## src/rtl/fetch_stage_if.sv

```systemverilog
// Fetch-stage bus: control inputs from the pipeline plus the instruction
// memory request and the decode-side {pc, bubble} pair.
// There is no valid/ready pair on this bus. mem_re qualifies mem_addr in
// every cycle. bubble_out=0 marks pc_out as carrying a real instruction.
// stall is the only backpressure: the whole front end holds while it is high.
interface fetch_stage_if;
    logic        stall;
    logic        halt;
    logic        flush;
    logic [31:0] branch_target;
    logic [31:0] mem_addr;
    logic        mem_re;
    logic [31:0] pc_out;
    logic        bubble_out;

    modport master (
        input  stall, halt, flush, branch_target,
        output mem_addr, mem_re, pc_out, bubble_out
    );

    modport slave (
        output stall, halt, flush, branch_target,
        input  mem_addr, mem_re, pc_out, bubble_out
    );
endinterface

```

## src/rtl/fetch_stage.sv

```systemverilog
// Fetch stage: owns the fetch PC and issues instruction memory reads.
// A MEM_LATENCY-deep delay line of {pc, valid} keeps pc_out/bubble_out
// aligned with the memory's returned word.
// Optional macro FETCH_PERF_EN adds the fetch_count and squash_count counters.
module fetch_stage #(
    parameter logic [31:0] RESET_PC    = 32'h0000_0000,
    parameter int          MEM_LATENCY = 2
) (
    input  logic               clk,
    input  logic               rst,
    fetch_stage_if.master      bus
`ifdef FETCH_PERF_EN
    ,
    output logic [31:0]        fetch_count,
    output logic [31:0]        squash_count
`endif
);
    localparam int LAST = MEM_LATENCY - 1;

    logic [31:0]            pc_f;
    logic [31:0]            stage_pc [MEM_LATENCY];
    logic [MEM_LATENCY-1:0] stage_valid;
    logic [31:0]            target;

    // Branch targets are word aligned by dropping the low bits.
    assign target = {bus.branch_target[31:2], 2'b00};

    // Fetch PC and delay line. halt freezes everything, flush beats stall.
    always_ff @(posedge clk or posedge rst) begin
        if (rst) begin
            pc_f        <= RESET_PC;
            stage_valid <= '0;
            for (int k = 0; k < MEM_LATENCY; k++) begin
                stage_pc[k] <= RESET_PC;
            end
        end else if (!bus.halt) begin
            if (bus.flush) begin
                pc_f        <= target;
                stage_valid <= '0;
                for (int k = 0; k < MEM_LATENCY; k++) begin
                    stage_pc[k] <= target;
                end
            end else if (!bus.stall) begin
                pc_f           <= pc_f + 32'd4;
                stage_pc[0]    <= pc_f;
                stage_valid[0] <= 1'b1;
                for (int k = 1; k < MEM_LATENCY; k++) begin
                    stage_pc[k]    <= stage_pc[k-1];
                    stage_valid[k] <= stage_valid[k-1];
                end
            end
        end
    end

    // While stalled, the same address is re-presented so that memory re-issues the read.
    assign bus.mem_addr   = pc_f;
    assign bus.mem_re     = !bus.halt && !rst;
    assign bus.pc_out     = stage_pc[LAST];
    assign bus.bubble_out = !stage_valid[LAST];

`ifdef FETCH_PERF_EN
    logic [31:0] valid_in_flight;

    // Count of valid stages that a flush in this cycle would squash.
    always_comb begin
        valid_in_flight = '0;
        for (int k = 0; k < MEM_LATENCY; k++) begin
            if (stage_valid[k]) begin
                valid_in_flight = valid_in_flight + 32'd1;
            end
        end
    end

    // Performance counters. Both wrap naturally at 2^32.
    always_ff @(posedge clk or posedge rst) begin
        if (rst) begin
            fetch_count  <= '0;
            squash_count <= '0;
        end else if (!bus.halt) begin
            if (stage_valid[LAST] && !bus.stall) begin
                fetch_count <= fetch_count + 32'd1;
            end
            if (bus.flush) begin
                squash_count <= squash_count + valid_in_flight;
            end
        end
    end
`endif
endmodule

```

## src/flat_wrapper.sv

```systemverilog
// flat-port wrapper written by rule: the top's interface ports become plain ports
module fetch_stage_flat 
#(
    parameter logic [31:0] RESET_PC    = 32'h0000_0000,
    parameter int          MEM_LATENCY = 2
)
  (clk, rst, bus_stall, bus_halt, bus_flush, bus_branch_target, bus_mem_addr, bus_mem_re, bus_pc_out, bus_bubble_out);
  fetch_stage_if bus_i ();
  input  logic clk;
  input  logic rst;
  input wire logic [$bits(bus_i.stall)-1:0] bus_stall;
  input wire logic [$bits(bus_i.halt)-1:0] bus_halt;
  input wire logic [$bits(bus_i.flush)-1:0] bus_flush;
  input wire logic [$bits(bus_i.branch_target)-1:0] bus_branch_target;
  output wire logic [$bits(bus_i.mem_addr)-1:0] bus_mem_addr;
  output wire logic [$bits(bus_i.mem_re)-1:0] bus_mem_re;
  output wire logic [$bits(bus_i.pc_out)-1:0] bus_pc_out;
  output wire logic [$bits(bus_i.bubble_out)-1:0] bus_bubble_out;
  assign bus_i.stall = bus_stall;
  assign bus_i.halt = bus_halt;
  assign bus_i.flush = bus_flush;
  assign bus_i.branch_target = bus_branch_target;
  assign bus_mem_addr = bus_i.mem_addr;
  assign bus_mem_re = bus_i.mem_re;
  assign bus_pc_out = bus_i.pc_out;
  assign bus_bubble_out = bus_i.bubble_out;
  fetch_stage #(.RESET_PC(RESET_PC), .MEM_LATENCY(MEM_LATENCY)) u_core (.clk(clk), .rst(rst), .bus(bus_i));
endmodule
```

## config.mk

```make
export PLATFORM = ihp-sg13g2
export DESIGN_NAME = fetch_stage_flat
export DESIGN_NICKNAME = d
export VERILOG_FILES = /design/src/rtl/fetch_stage_if.sv /design/src/rtl/fetch_stage.sv /design/src/flat_wrapper.sv
export SDC_FILE = /design/constraint.sdc
export NUM_CORES = 1
export LEC_CHECK = 0
export ABC_AREA = 1
export BUFFER_PORTS_ARGS = -buffer_cell sg13g2_buf_4
export CORE_ASPECT_RATIO = 0.8
export CORE_UTILIZATION = 45
export DETAILED_ROUTE_END_ITERATION = 8
export HOLD_SLACK_MARGIN = 0.06
export PLACE_DENSITY = 0.69
export SYNTH_ARGS = -nofsm -noshare
export SYNTH_HDL_FRONTEND = slang
export SYNTH_SLANG_ARGS = --single-unit
export TNS_END_PERCENT = 10
```

## constraint.sdc

```tcl
create_clock -name clk -period 3.9 [get_ports clk]
set_input_delay 0.195 -clock clk [delete_from_list [all_inputs] [get_ports clk]]
set_output_delay 0.195 -clock clk [all_outputs]
set_load 0.01 [all_outputs]
```

# Word-level counts from Yosys, hierarchy flattened

Index checks and enable logic that the tools add are counted.

Input port bits: 37
Logic and storage cells: 18
Register bits after elaboration: 98

Bitwise logic cells: 1
Add/sub/neg operators: 1
Reductions and logical operators: 5
Mux-type cells: 6
Equality and inequality tests: 1

Operators with widths:

| cell                                                            | number |
|---|---|
| 64-bit two-way mux                                              | 2 |
| 32-bit two-way mux                                              | 2 |
| 32-bit by 3-bit adder with 32-bit output, second input constant | 1 |
| 2-bit two-way mux                                               | 2 |
| 1-bit zero test                                                 | 3 |
| 2-bit by 1-bit != test with 1-bit output, second input constant | 1 |
| 2-bit AND reduction                                             | 1 |
| 1-bit logical AND                                               | 1 |
| 1-bit inverter                                                  | 1 |

# Logic depth before layout (Yosys ltp)

Gate-level depths: netlist of run 1.

Depth after elaboration: 3
Mapped depth: 15
Mapped depth without buffers: 15

# Worst setup path after synthesis of run 1

OpenSTA, ideal clock, no wires.

Path type: flip-flop to flip-flop
Start: register u_core.pc_f[2], in the netlist u_core.bus.mem_addr[2]
End: register u_core.pc_f[31], in the netlist u_core.bus.mem_addr[31]
Setup slack: 1.426 ns
Arrival: 2.356 ns
Buffers on the path: 0
Stages on the path, launching flop included: 16
Path through: dfrbpq_1 > nand3_1 > nor3_2 > nand4_1 > nor3_2 > nand4_1 > nor3_2 > nand4_1 > nor3_2 > nand4_1 > nor3_2 > nand3_1 > nand2_1 > nand2_1 > nand2_1 > nand2_1

Longest elaborated chain between the ends: 3

RTL lines:

| what                                     | line              | source |
|---|---|---|
| start: declaration                       | fetch_stage.sv:20 | `logic [31:0] pc_f;` |
| start signal: assignment                 | fetch_stage.sv:38 | `pc_f <= target;` |
| start signal: assignment                 | fetch_stage.sv:44 | `pc_f <= pc_f + 32'd4;` |
| 32-bit by 3-bit adder with 32-bit output | fetch_stage.sv:44 |  |
| 32-bit two-way mux                       | fetch_stage.sv:43 | `end else if (!bus.stall) begin` |
| 32-bit two-way mux                       | fetch_stage.sv:37 | `if (bus.flush) begin` |

Every way passes these cells. The select of a mux whose other input is x is not followed.
A chain may end at the register's enable or synchronous reset.

# Final worst setup path of run 1

Ends and elaborated chain as after synthesis.

==> flow_summary.ini, run 1 <==
[worst_setup_path]
cp.required_ns = 4.07
timing.rr.start = u_core.bus.mem_addr[2]$_DFFE_PP0P_
regToRegEndpoint = u_core.bus.mem_addr[31]$_DFFE_PP0P_
crit_buf_inv = 0
worstSetupEndpointType = flip-flop
startpoint_type = flip-flop
slowest_delay_ns = 0.36
critical_path.top_delay_family = simple AND/OR/NAND/NOR gates
worst_path_most_repeated_cell = nor3_2
crit_path_max_fanout = 6
cp.arrival_ns = 3.49
rr_worst_depth = 15
rrSetupSlack_ns = 0.58
path_depth = 15
cp_slowest_cell = nand4_1
path_cells = nand3_1 -> nor3_2 -> nand4_1 -> nor3_2 -> nand4_1 -> nor3_2 -> nand4_1 -> nor3_2 -> nand4_1 -> nor3_2 -> nand3_1 -> nand2_1 -> nand2_1 -> nand2_1 -> nand2_1
critPathKind = reg -> reg

[drt]
initialDrtViolationCount = 261
avgRoutedWirePerCell_um = 26.5
wl_mm = 17.1
vias = 3977
ant_nets = 0
drt-metal2-wl_mm = 8.70
wl_metal4_um = 366
vias_per_cell = 6.18
detailroute.wirelength.metal3_mm = 7.99
top_layer_used = Metal4
drc = 0
drtPass1Iterations = 4

[cts]
clkTransAtPathRegs_ns = 0.03
htree_levels = 4
cts_hold_buffers = 0
cts_tree = built
clkLatencyLatePin_ns = 0.29
cts_resized = 0
numCtsBuffers = 17
clockBufferDepth = 2
postCtsSetupRepairBufs = 0
clock_sinks = 94
root_buffer = buf_8

[worst_hold_path]
min_from = bus_branch_target[30]
min-delay-path-class = in -> reg
hold_depth = 3
worstHoldEndpoint = u_core.bus.pc_out[30]$_DFFE_PP0P_

[global_route]
grt_usage = 0.0806
antenna_found_initial = 0
grt_pass1_wl_mm = 27.0
grt_pass1_vias = 4108
grt_max_degree = 17
grt_overflow_total = 0

[pwr]
p_int_mw = 2.26
peakVddDrop_v = 0.00170
share_seq_of_total_power = 0.549
pwr-share-comb = 0.129
power_density_nw_per_um2 = 269
cellLeakagePower_nw = 535
swShare = 0.191
switching_power_uw = 535
p_clk_frac = 0.322

[synth]
syn_inst = 533
seq_area_frac_synth = 0.556
ys_seq_elements = 94
synth.most_common_cell = dfrbpq_1
netlist_area_um2 = 8290
synth.top_cell.area_share = 0.556
ys.flop_type = dfrbpq_1
synth.distinct_cells = 23
yosys-top-cells-count = dfrbpq_1, o21ai_1, inv_1
yosysTopAreaCell = dfrbpq_1
postSynthAreaPerCell_um2 = 15.6
ys_top_cells_by_area = dfrbpq_1, o21ai_1, a22oi_1, inv_1, buf_1
synth_warnings = 1

[die]
die_w_um = 187
io_pins = 103
placementRows = 31
die_area_um2 = 29200
start_util = 0.468
core_area_um2 = 17700
taps = 0
fp.dieH_um = 156

[final_layout]
area_growth_pct = 25.3
multi_input_area_um2 = 2770
fill_cells = 931
drive_gt1_frac = 0.188
antenna_cells = 0
final_nets = 681
seq_area_um2 = 4600

[timing]
relSlewSlack = 0.856
setup_viol = 0
tightest_slew_ns = 0.362
fin_ws_ns = 0.576
maxSlewViolCount = 0
finalHoldViolCount = 0
rsz0062_at_grt = false
min_period_ns = 3.32
drv_fanout = 1
fmax_ghz = 0.301
fin_crit_sh = 0.852
fin_skew_ns = 0.00420
tns_ns = 0

[job]
cap_violations = 0

[outcome]
status = complete, but fails checks
violations = fanout limit

[placement]
io_buffers = 98
place_congestion = 0.519
hpwl_mm = 13.3
pre_cts_slack_ns = 0.691
==> per-layer routing <==
metal,vias to the layer above,global-route usage
Metal1,2072,-
Metal2,1822,0.196
Metal3,83,0.132
Metal4,0,0
Metal5,-,0
==> metrics by stage <==
stage	power, mW	hold WS, ns	instances	util	area, um^2
after detailed placement	1.91	0.273	625	0.543	9630
after CTS	2.81	0.0963	644	0.586	10400
after global placement	1.90	0.267	625	0.543	9630
after global routing	2.90	0.101	644	0.586	10400
final	2.80	0.120	644	0.586	10400
after floorplan	1.72	0.257	534	-	8300
==> worst max path at each step <==
stage | start | endpoint
3_5_place_dp | u_core.bus.mem_addr[2]$_DFFE_PP0P_ | u_core.bus.mem_addr[31]$_DFFE_PP0P_
2_1_floorplan | u_core.bus.mem_addr[2]$_DFFE_PP0P_ | u_core.bus.mem_addr[31]$_DFFE_PP0P_
4_1_cts | u_core.bus.mem_addr[4]$_DFFE_PP0P_ | u_core.bus.mem_addr[31]$_DFFE_PP0P_
3_3_place_gp | u_core.bus.mem_addr[2]$_DFFE_PP0P_ | u_core.bus.mem_addr[31]$_DFFE_PP0P_
5_1_grt | u_core.bus.mem_addr[2]$_DFFE_PP0P_ | u_core.bus.mem_addr[31]$_DFFE_PP0P_
6_report | u_core.bus.mem_addr[2]$_DFFE_PP0P_ | u_core.bus.mem_addr[31]$_DFFE_PP0P_
==> power by group through the flow <==
| stage | clock (mW) | sequential (mW) | combinational, mW |
|---|---|---|---|
| after CTS | 0.911 | 1.54 | 0.365 |
| after global routing | 0.948 | 1.55 | 0.400 |
| after global placement | 0 | 1.54 | 0.354 |
| final | 0.899 | 1.54 | 0.361 |
| after detailed placement | 0 | 1.55 | 0.362 |
| after floorplan | 0 | 1.54 | 0.185 |
==> area by class of cell <==
type | instances | share of cell area
clock buffer | 17 | 0.0721
clock inverter | 2 | 0.00105
inverter | 77 | 0.0403
multi-input combinational | 299 | 0.267
sequential | 94 | 0.443
tie | 2 | 0.00140
timing repair buffer | 153 | 0.175
==> kinds of logic (layout without fill, tap and decap cells) <==
group | after synthesis | after routing | share of synthesized area
and+or+nand+nor | 118 | 118 | 0.118
xor gates and xnor gates | 3 | 3 | 0.00525
AOI/OAI and AO/OA | 178 | 178 | 0.211
other | 1 | 2 | 0.000876
DFF | 94 | 94 | 0.556
buffers and inverters | 139 | 249 | 0.110
==> worst reg2reg max path, delay by kind of cell, from the launching register on <==
kind | cells | stage delay [ns]
flops | 1 | 0.22
simple gates | 15 | 2.98
==> state kept, by name, indices dropped and copies added, names as in the netlist <==
register / cells
u_core.stage_valid: 2
u_core.bus.pc_out: 31
u_core.bus.mem_addr: 30
u_core.stage_pc: 31
==> placed cells by master, fill, tap and decap left out <==
master     n
nand4_1    6
buf_4     98
and2_1     1
a21oi_1   22
a221oi_1   1
a22oi_1   57
nor2b_1    3
buf_8      1
nand2_2    1
a21o_1     7
buf_16    16
inv_1     79
buf_1     55
xnor2_1    3
nand2_1   53
nand3_1   16
tielo      2
dfrbpq_1  94
nand3b_1   2
nor2_1    30
o21ai_1   91
nor3_2     5
nor3_1     1
Note: power is estimated with default switching activity, not from simulation.
==> run 2: changes to the inputs <==
--- a/config.mk
+++ b/config.mk
@@ -12,6 +12,8 @@
 export DETAILED_ROUTE_END_ITERATION = 8
 export HOLD_SLACK_MARGIN = 0.06
 export PLACE_DENSITY = 0.69
+export RECOVER_POWER = 100
+export SLEW_MARGIN = 20
 export SYNTH_ARGS = -nofsm -noshare
 export SYNTH_HDL_FRONTEND = slang
 export SYNTH_SLANG_ARGS = --single-unit
==> flow_summary.ini, run 2 (same netlist as run 1, synthesis figures left out) <==
[outcome]
violations = fanout limit
status = complete, but fails checks

[timing]
fmax_ghz = 0.304
tns_ns = 0
fin_crit_sh = 0.842
finalHoldViolCount = 0
drv_fanout = 1
min_period_ns = 3.29
rsz0062_at_grt = false
maxSlewViolCount = 0
fin_skew_ns = 0.00451
setup_viol = 0
relSlewSlack = 0.856
tightest_slew_ns = 0.361

[final_layout]
area_growth_pct = 22.8
final_nets = 681
final_cells = 644
fill_cells = 951
final_cell_mix = dfrbpq_1, o21ai_1, buf_1, inv_1, a22oi_1
final_core_util = 0.575
antenna_cells = 0
drive_gt1_frac = 0.0839
final_common_cell = dfrbpq_1

[die]
die_area_um2 = 29200
fp.dieH_um = 156
placementRows = 31
start_util = 0.468
io_pins = 103
die_w_um = 187
core_area_um2 = 17700
taps = 0

[pwr]
power_density_nw_per_um2 = 270
cellLeakagePower_nw = 535
peakVddDrop_v = 0.00168

[drt]
ant_nets = 0
drtPass1Iterations = 4
drc = 0
vias = 3953
wl_mm = 17.1
avgRoutedWirePerCell_um = 26.6
vias_per_cell = 6.14
initialDrtViolationCount = 242

[global_route]
grt_pass1_vias = 4108
grt_overflow_total = 0
antenna_found_initial = 0
grt_pass1_wl_mm = 27.0
grt_usage = 0.0806
grt_max_degree = 17

[worst_setup_path]
worstSetupEndpointType = flip-flop
cp.required_ns = 4.07
critPathKind = reg -> reg
crit_path_max_fanout = 6
cp.arrival_ns = 3.45
startpoint_type = flip-flop

[cts]
htree_levels = 4
numCtsBuffers = 17
postCtsSetupRepairBufs = 0
clock_sinks = 94
cts_tree = built
clkTransAtPathRegs_ns = 0.03
clkLatencyLatePin_ns = 0.29
root_buffer = buf_8
clockBufferDepth = 2
cts_hold_buffers = 0
cts_resized = 0

[placement]
hpwl_mm = 13.3
place_inst = 625
place_congestion = 0.519
io_buffers = 98

[job]
cap_violations = 0

[worst_hold_path]
min-delay-path-class = in -> reg
run 2: layer usage:
metal / track usage / vias up / wire (um)
Metal1: - / 2072 / -
Metal2: 0.196 / 1796 / 8670
Metal3: 0.132 / 85 / 8030
Metal4: 0 / 0 / 423
Metal5: 0 / - / 0
run 2: worst paths after layout:
check	startpoint	endpoint	slack, ns	cells after the start
max reg2reg	u_core.bus.mem_addr[2]$_DFFE_PP0P_	u_core.bus.mem_addr[31]$_DFFE_PP0P_	0.61	15
min	bus_branch_target[23]	u_core.bus.mem_addr[23]$_DFFE_PP0P_	0.12	3
min in group asynchronous	rst	u_core.bus.pc_out[31]$_DFFE_PP0P_	0.35	2
min reg2reg	u_core.stage_pc[33]$_DFFE_PP0P_	u_core.stage_pc[33]$_DFFE_PP0P_	0.28	1
max	u_core.bus.mem_addr[2]$_DFFE_PP0P_	u_core.bus.mem_addr[31]$_DFFE_PP0P_	0.61	15
max in group asynchronous	rst	u_core.bus.mem_addr[23]$_DFFE_PP0P_	2.37	7
run 2: stage by stage:
step	cell area [um^2]	setup slack, ns	hold slack (ns)	power, mW
global placement	9630	0.864	0.267	1.90
CTS	10400	0.640	0.0963	2.81
global route	10200	0.213	0.101	2.85
detailed placement	9630	0.691	0.273	1.91
floorplan	8300	1.43	0.257	1.72
finish	10200	0.614	0.123	2.75
run 2: final cells by class:
cell class | instances | area, um^2 | share of cell area
Multi-Input combinational cell | 299 | 2770 | 0.272
Inverter | 77 | 419 | 0.0412
Clock buffer | 17 | 749 | 0.0736
Sequential cell | 94 | 4600 | 0.452
Timing Repair Buffer | 153 | 1620 | 0.159
Tie cell | 2 | 14.5 | 0.00143
Clock inverter | 2 | 10.9 | 0.00107
run 2: power breakdown:
group	internal, mW	switching [mW]
clock network	0.614	0.282
logic	0.138	0.189
registers	1.47	0.0562
run 2: critical path: stages, from the launching register on:
cell	delay, ns
dfrbpq_1	0.21
nand3_1	0.20
nor3_2	0.21
nand4_1	0.32
nor3_2	0.23
nand4_1	0.27
nor3_2	0.20
nand4_1	0.36
nor3_2	0.24
nand4_1	0.31
nor3_2	0.24
nand3_1	0.14
nand2_1	0.06
nand2_1	0.06
nand2_1	0.04
nand2_1	0.06
==> run 3: changes to the inputs <==
--- a/config.mk
+++ b/config.mk
@@ -5,13 +5,13 @@
 export SDC_FILE = /design/constraint.sdc
 export NUM_CORES = 1
 export LEC_CHECK = 0
-export ABC_AREA = 1
+export ABC_AREA = 0
 export BUFFER_PORTS_ARGS = -buffer_cell sg13g2_buf_4
 export CORE_ASPECT_RATIO = 0.8
 export CORE_UTILIZATION = 45
 export DETAILED_ROUTE_END_ITERATION = 8
 export HOLD_SLACK_MARGIN = 0.06
-export PLACE_DENSITY = 0.69
+export PLACE_DENSITY = 0.7
 export RECOVER_POWER = 100
 export SLEW_MARGIN = 20
 export SYNTH_ARGS = -nofsm -noshare
==> constraint.sdc (replaced) <==
create_clock -name clk -period 2.8 [get_ports clk]
set_input_delay 0.14 -clock clk [delete_from_list [all_inputs] [get_ports clk]]
set_output_delay 0.14 -clock clk [all_outputs]
set_load 0.01 [all_outputs]
==> flow_summary.ini, run 3 <==
[final_layout]
fill_cells = 1083
final_core_util = 0.572
final_nets = 768
final_cell_mix = buf_1, dfrbpq_1, o21ai_1, a22oi_1, nand2_1
antenna_cells = 0
area_growth_pct = 22.2
multi_input_area_um2 = 3860
drive_gt1_frac = 0.0657
seq_area_um2 = 4600
final_common_cell = buf_1

[die]
placementRows = 33
core_area_um2 = 20100
io_pins = 103
taps = 0
die_w_um = 196
start_util = 0.468
die_area_um2 = 32300
fp.dieH_um = 164

[timing]
min_period_ns = 1.73
relSlewSlack = 0.805
rsz0062_at_grt = false
tns_ns = 0
maxSlewViolCount = 0
fin_crit_sh = 0.619
drv_fanout = 1
tightest_slew_ns = 0.488
setup_viol = 0
finalHoldViolCount = 0
fmax_ghz = 0.577
fin_skew_ns = 0.00649

[worst_setup_path]
crit_path_max_fanout = 8
cp.arrival_ns = 1.92
cp.required_ns = 2.98
timing.rr.start = u_core.bus.mem_addr[10]$_DFFE_PP0P_
worstSetupEndpointType = flip-flop
critPathKind = reg -> reg
setup.worst_path.start = u_core.bus.mem_addr[10]$_DFFE_PP0P_
startpoint_type = flip-flop

[global_route]
grt_overflow_total = 0
grt_max_degree = 17
grt_pass1_wl_mm = 33.8
grt_usage = 0.0901
antenna_found_initial = 0
grt_pass1_vias = 5063

[synth]
synth.distinct_cells = 34
ys.flop_type = dfrbpq_1
yosys-top-cells-count = dfrbpq_1, o21ai_1, buf_1
synth.top_cell.area_share = 0.491
postSynthAreaPerCell_um2 = 15.5
seq_area_frac_synth = 0.491
yosysTopAreaCell = dfrbpq_1
synth_warnings = 1
syn_inst = 604
ys_top_cells_by_area = dfrbpq_1, a22oi_1, o21ai_1, buf_1, nand2_1
netlist_area_um2 = 9390
synth.most_common_cell = dfrbpq_1
ys_seq_elements = 94

[drt]
vias = 4958
initialDrtViolationCount = 328
drt-metal2-wl_mm = 11.0
avgRoutedWirePerCell_um = 29.4
detailroute.wirelength.metal3_mm = 10.1
wl_metal4_um = 396
wl_mm = 21.5
drtPass1Iterations = 4
drc = 0
vias_per_cell = 6.78
ant_nets = 0

[cts]
postCtsSetupRepairBufs = 0
htree_levels = 4
cts_tree = built
clock_sinks = 94
clkTransAtPathRegs_ns = 0.03
root_buffer = buf_8
numCtsBuffers = 17
clockBufferDepth = 2
clkLatencyLatePin_ns = 0.30

[job]
cap_violations = 0

[placement]
io_buffers = 98
place_congestion = 0.513
hpwl_mm = 16.4

[pwr]
power_density_nw_per_um2 = 343
cellLeakagePower_nw = 611
peakVddDrop_v = 0.00828

[outcome]
violations = fanout limit
status = complete, but fails checks

[worst_hold_path]
min_from = bus_branch_target[21]
min-delay-path-class = in -> reg
run 3: changes by cell type after synthesis, moves of 9 or more:
cell	previous run	this run
nand2_1	53	64
o21ai_1	91	78
inv_1	77	17
a22oi_1	57	66
nor3_1	1	16
a21oi_1	22	36
buf_1	57	77
run 3: logic make-up after synthesis:
family          count (synthesis)  synth area share
simple gates                  202             0.197
compound gates                194             0.207
buf+inv                       106            0.0912
flops                          94             0.491
mux                             7            0.0135
other cells                     1          0.000773
run 3: path summary, 6_finish.rpt:
kind / to / slack [ns] / cells after the start
worst max-delay path: u_core.bus.mem_addr[31]$_DFFE_PP0P_ / 1.07 / 5
worst min-delay path: u_core.bus.mem_addr[21]$_DFFE_PP0P_ / 0.07 / 3
worst max register to register: u_core.bus.mem_addr[31]$_DFFE_PP0P_ / 1.07 / 5
worst min register to register: u_core.bus.pc_out[7]$_DFFE_PP0P_ / 0.27 / 2
max in group asynchronous: u_core.bus.pc_out[13]$_DFFE_PP0P_ / 1.72 / 5
min in group asynchronous: u_core.bus.pc_out[19]$_DFFE_PP0P_ / 0.36 / 2
run 3: per-layer routing:
metal | share of wire | global-route usage | vias up
Metal1 | - | - | 2462
Metal2 | 0.51 | 0.220 | 2389
Metal3 | 0.47 | 0.148 | 107
Metal4 | 0.018 | 0.00128 | 0
Metal5 | 0 | 0 | -
run 3: area by class of cell:
| type | instances | share of cell area |
|---|---|---|
| clock buffer | 17 | 0.0653 |
| multi-input combinational | 403 | 0.337 |
| clock inverter | 2 | 0.000949 |
| timing repair buffer | 195 | 0.186 |
| tie | 2 | 0.00127 |
| inverter | 18 | 0.00854 |
| sequential | 94 | 0.402 |
run 3: critical path, stage by stage, from the launching register on:
cell and delay (ns):
dfrbpq_1 0.26, and4_1 0.22, nand4_1 0.40, nor4_1 0.45
mux2_1 0.25, nand3_1 0.05
run 3: report_power, final:
group          switching [mW]  total (mW)  internal (mW)
clock network           0.414        1.27          0.857
logic                   0.283       0.518          0.235
registers               0.105        2.15           2.04
run 3: timing repair:
action	CTS	global route
gates resized for setup	0	0
hold buffers	20	2
hold endpoints to repair	27	3
run 3: through the flow:
| step | worst slack, ns | cells | power, mW | area [um^2] | hold slack (ns) |
|---|---|---|---|---|---|
| floorplan | 0.831 | 605 | 2.47 | 9390 | 0.253 |
| global placement | 1.13 | 690 | 2.70 | 10600 | 0.264 |
| detailed placement | 1.13 | 690 | 2.71 | 10600 | 0.277 |
| CTS | 1.11 | 729 | 4.00 | 11700 | 0.0601 |
| global route | 0.989 | 731 | 4.07 | 11500 | 0.0697 |
| finish | 1.07 | 731 | 3.94 | 11500 | 0.0741 |
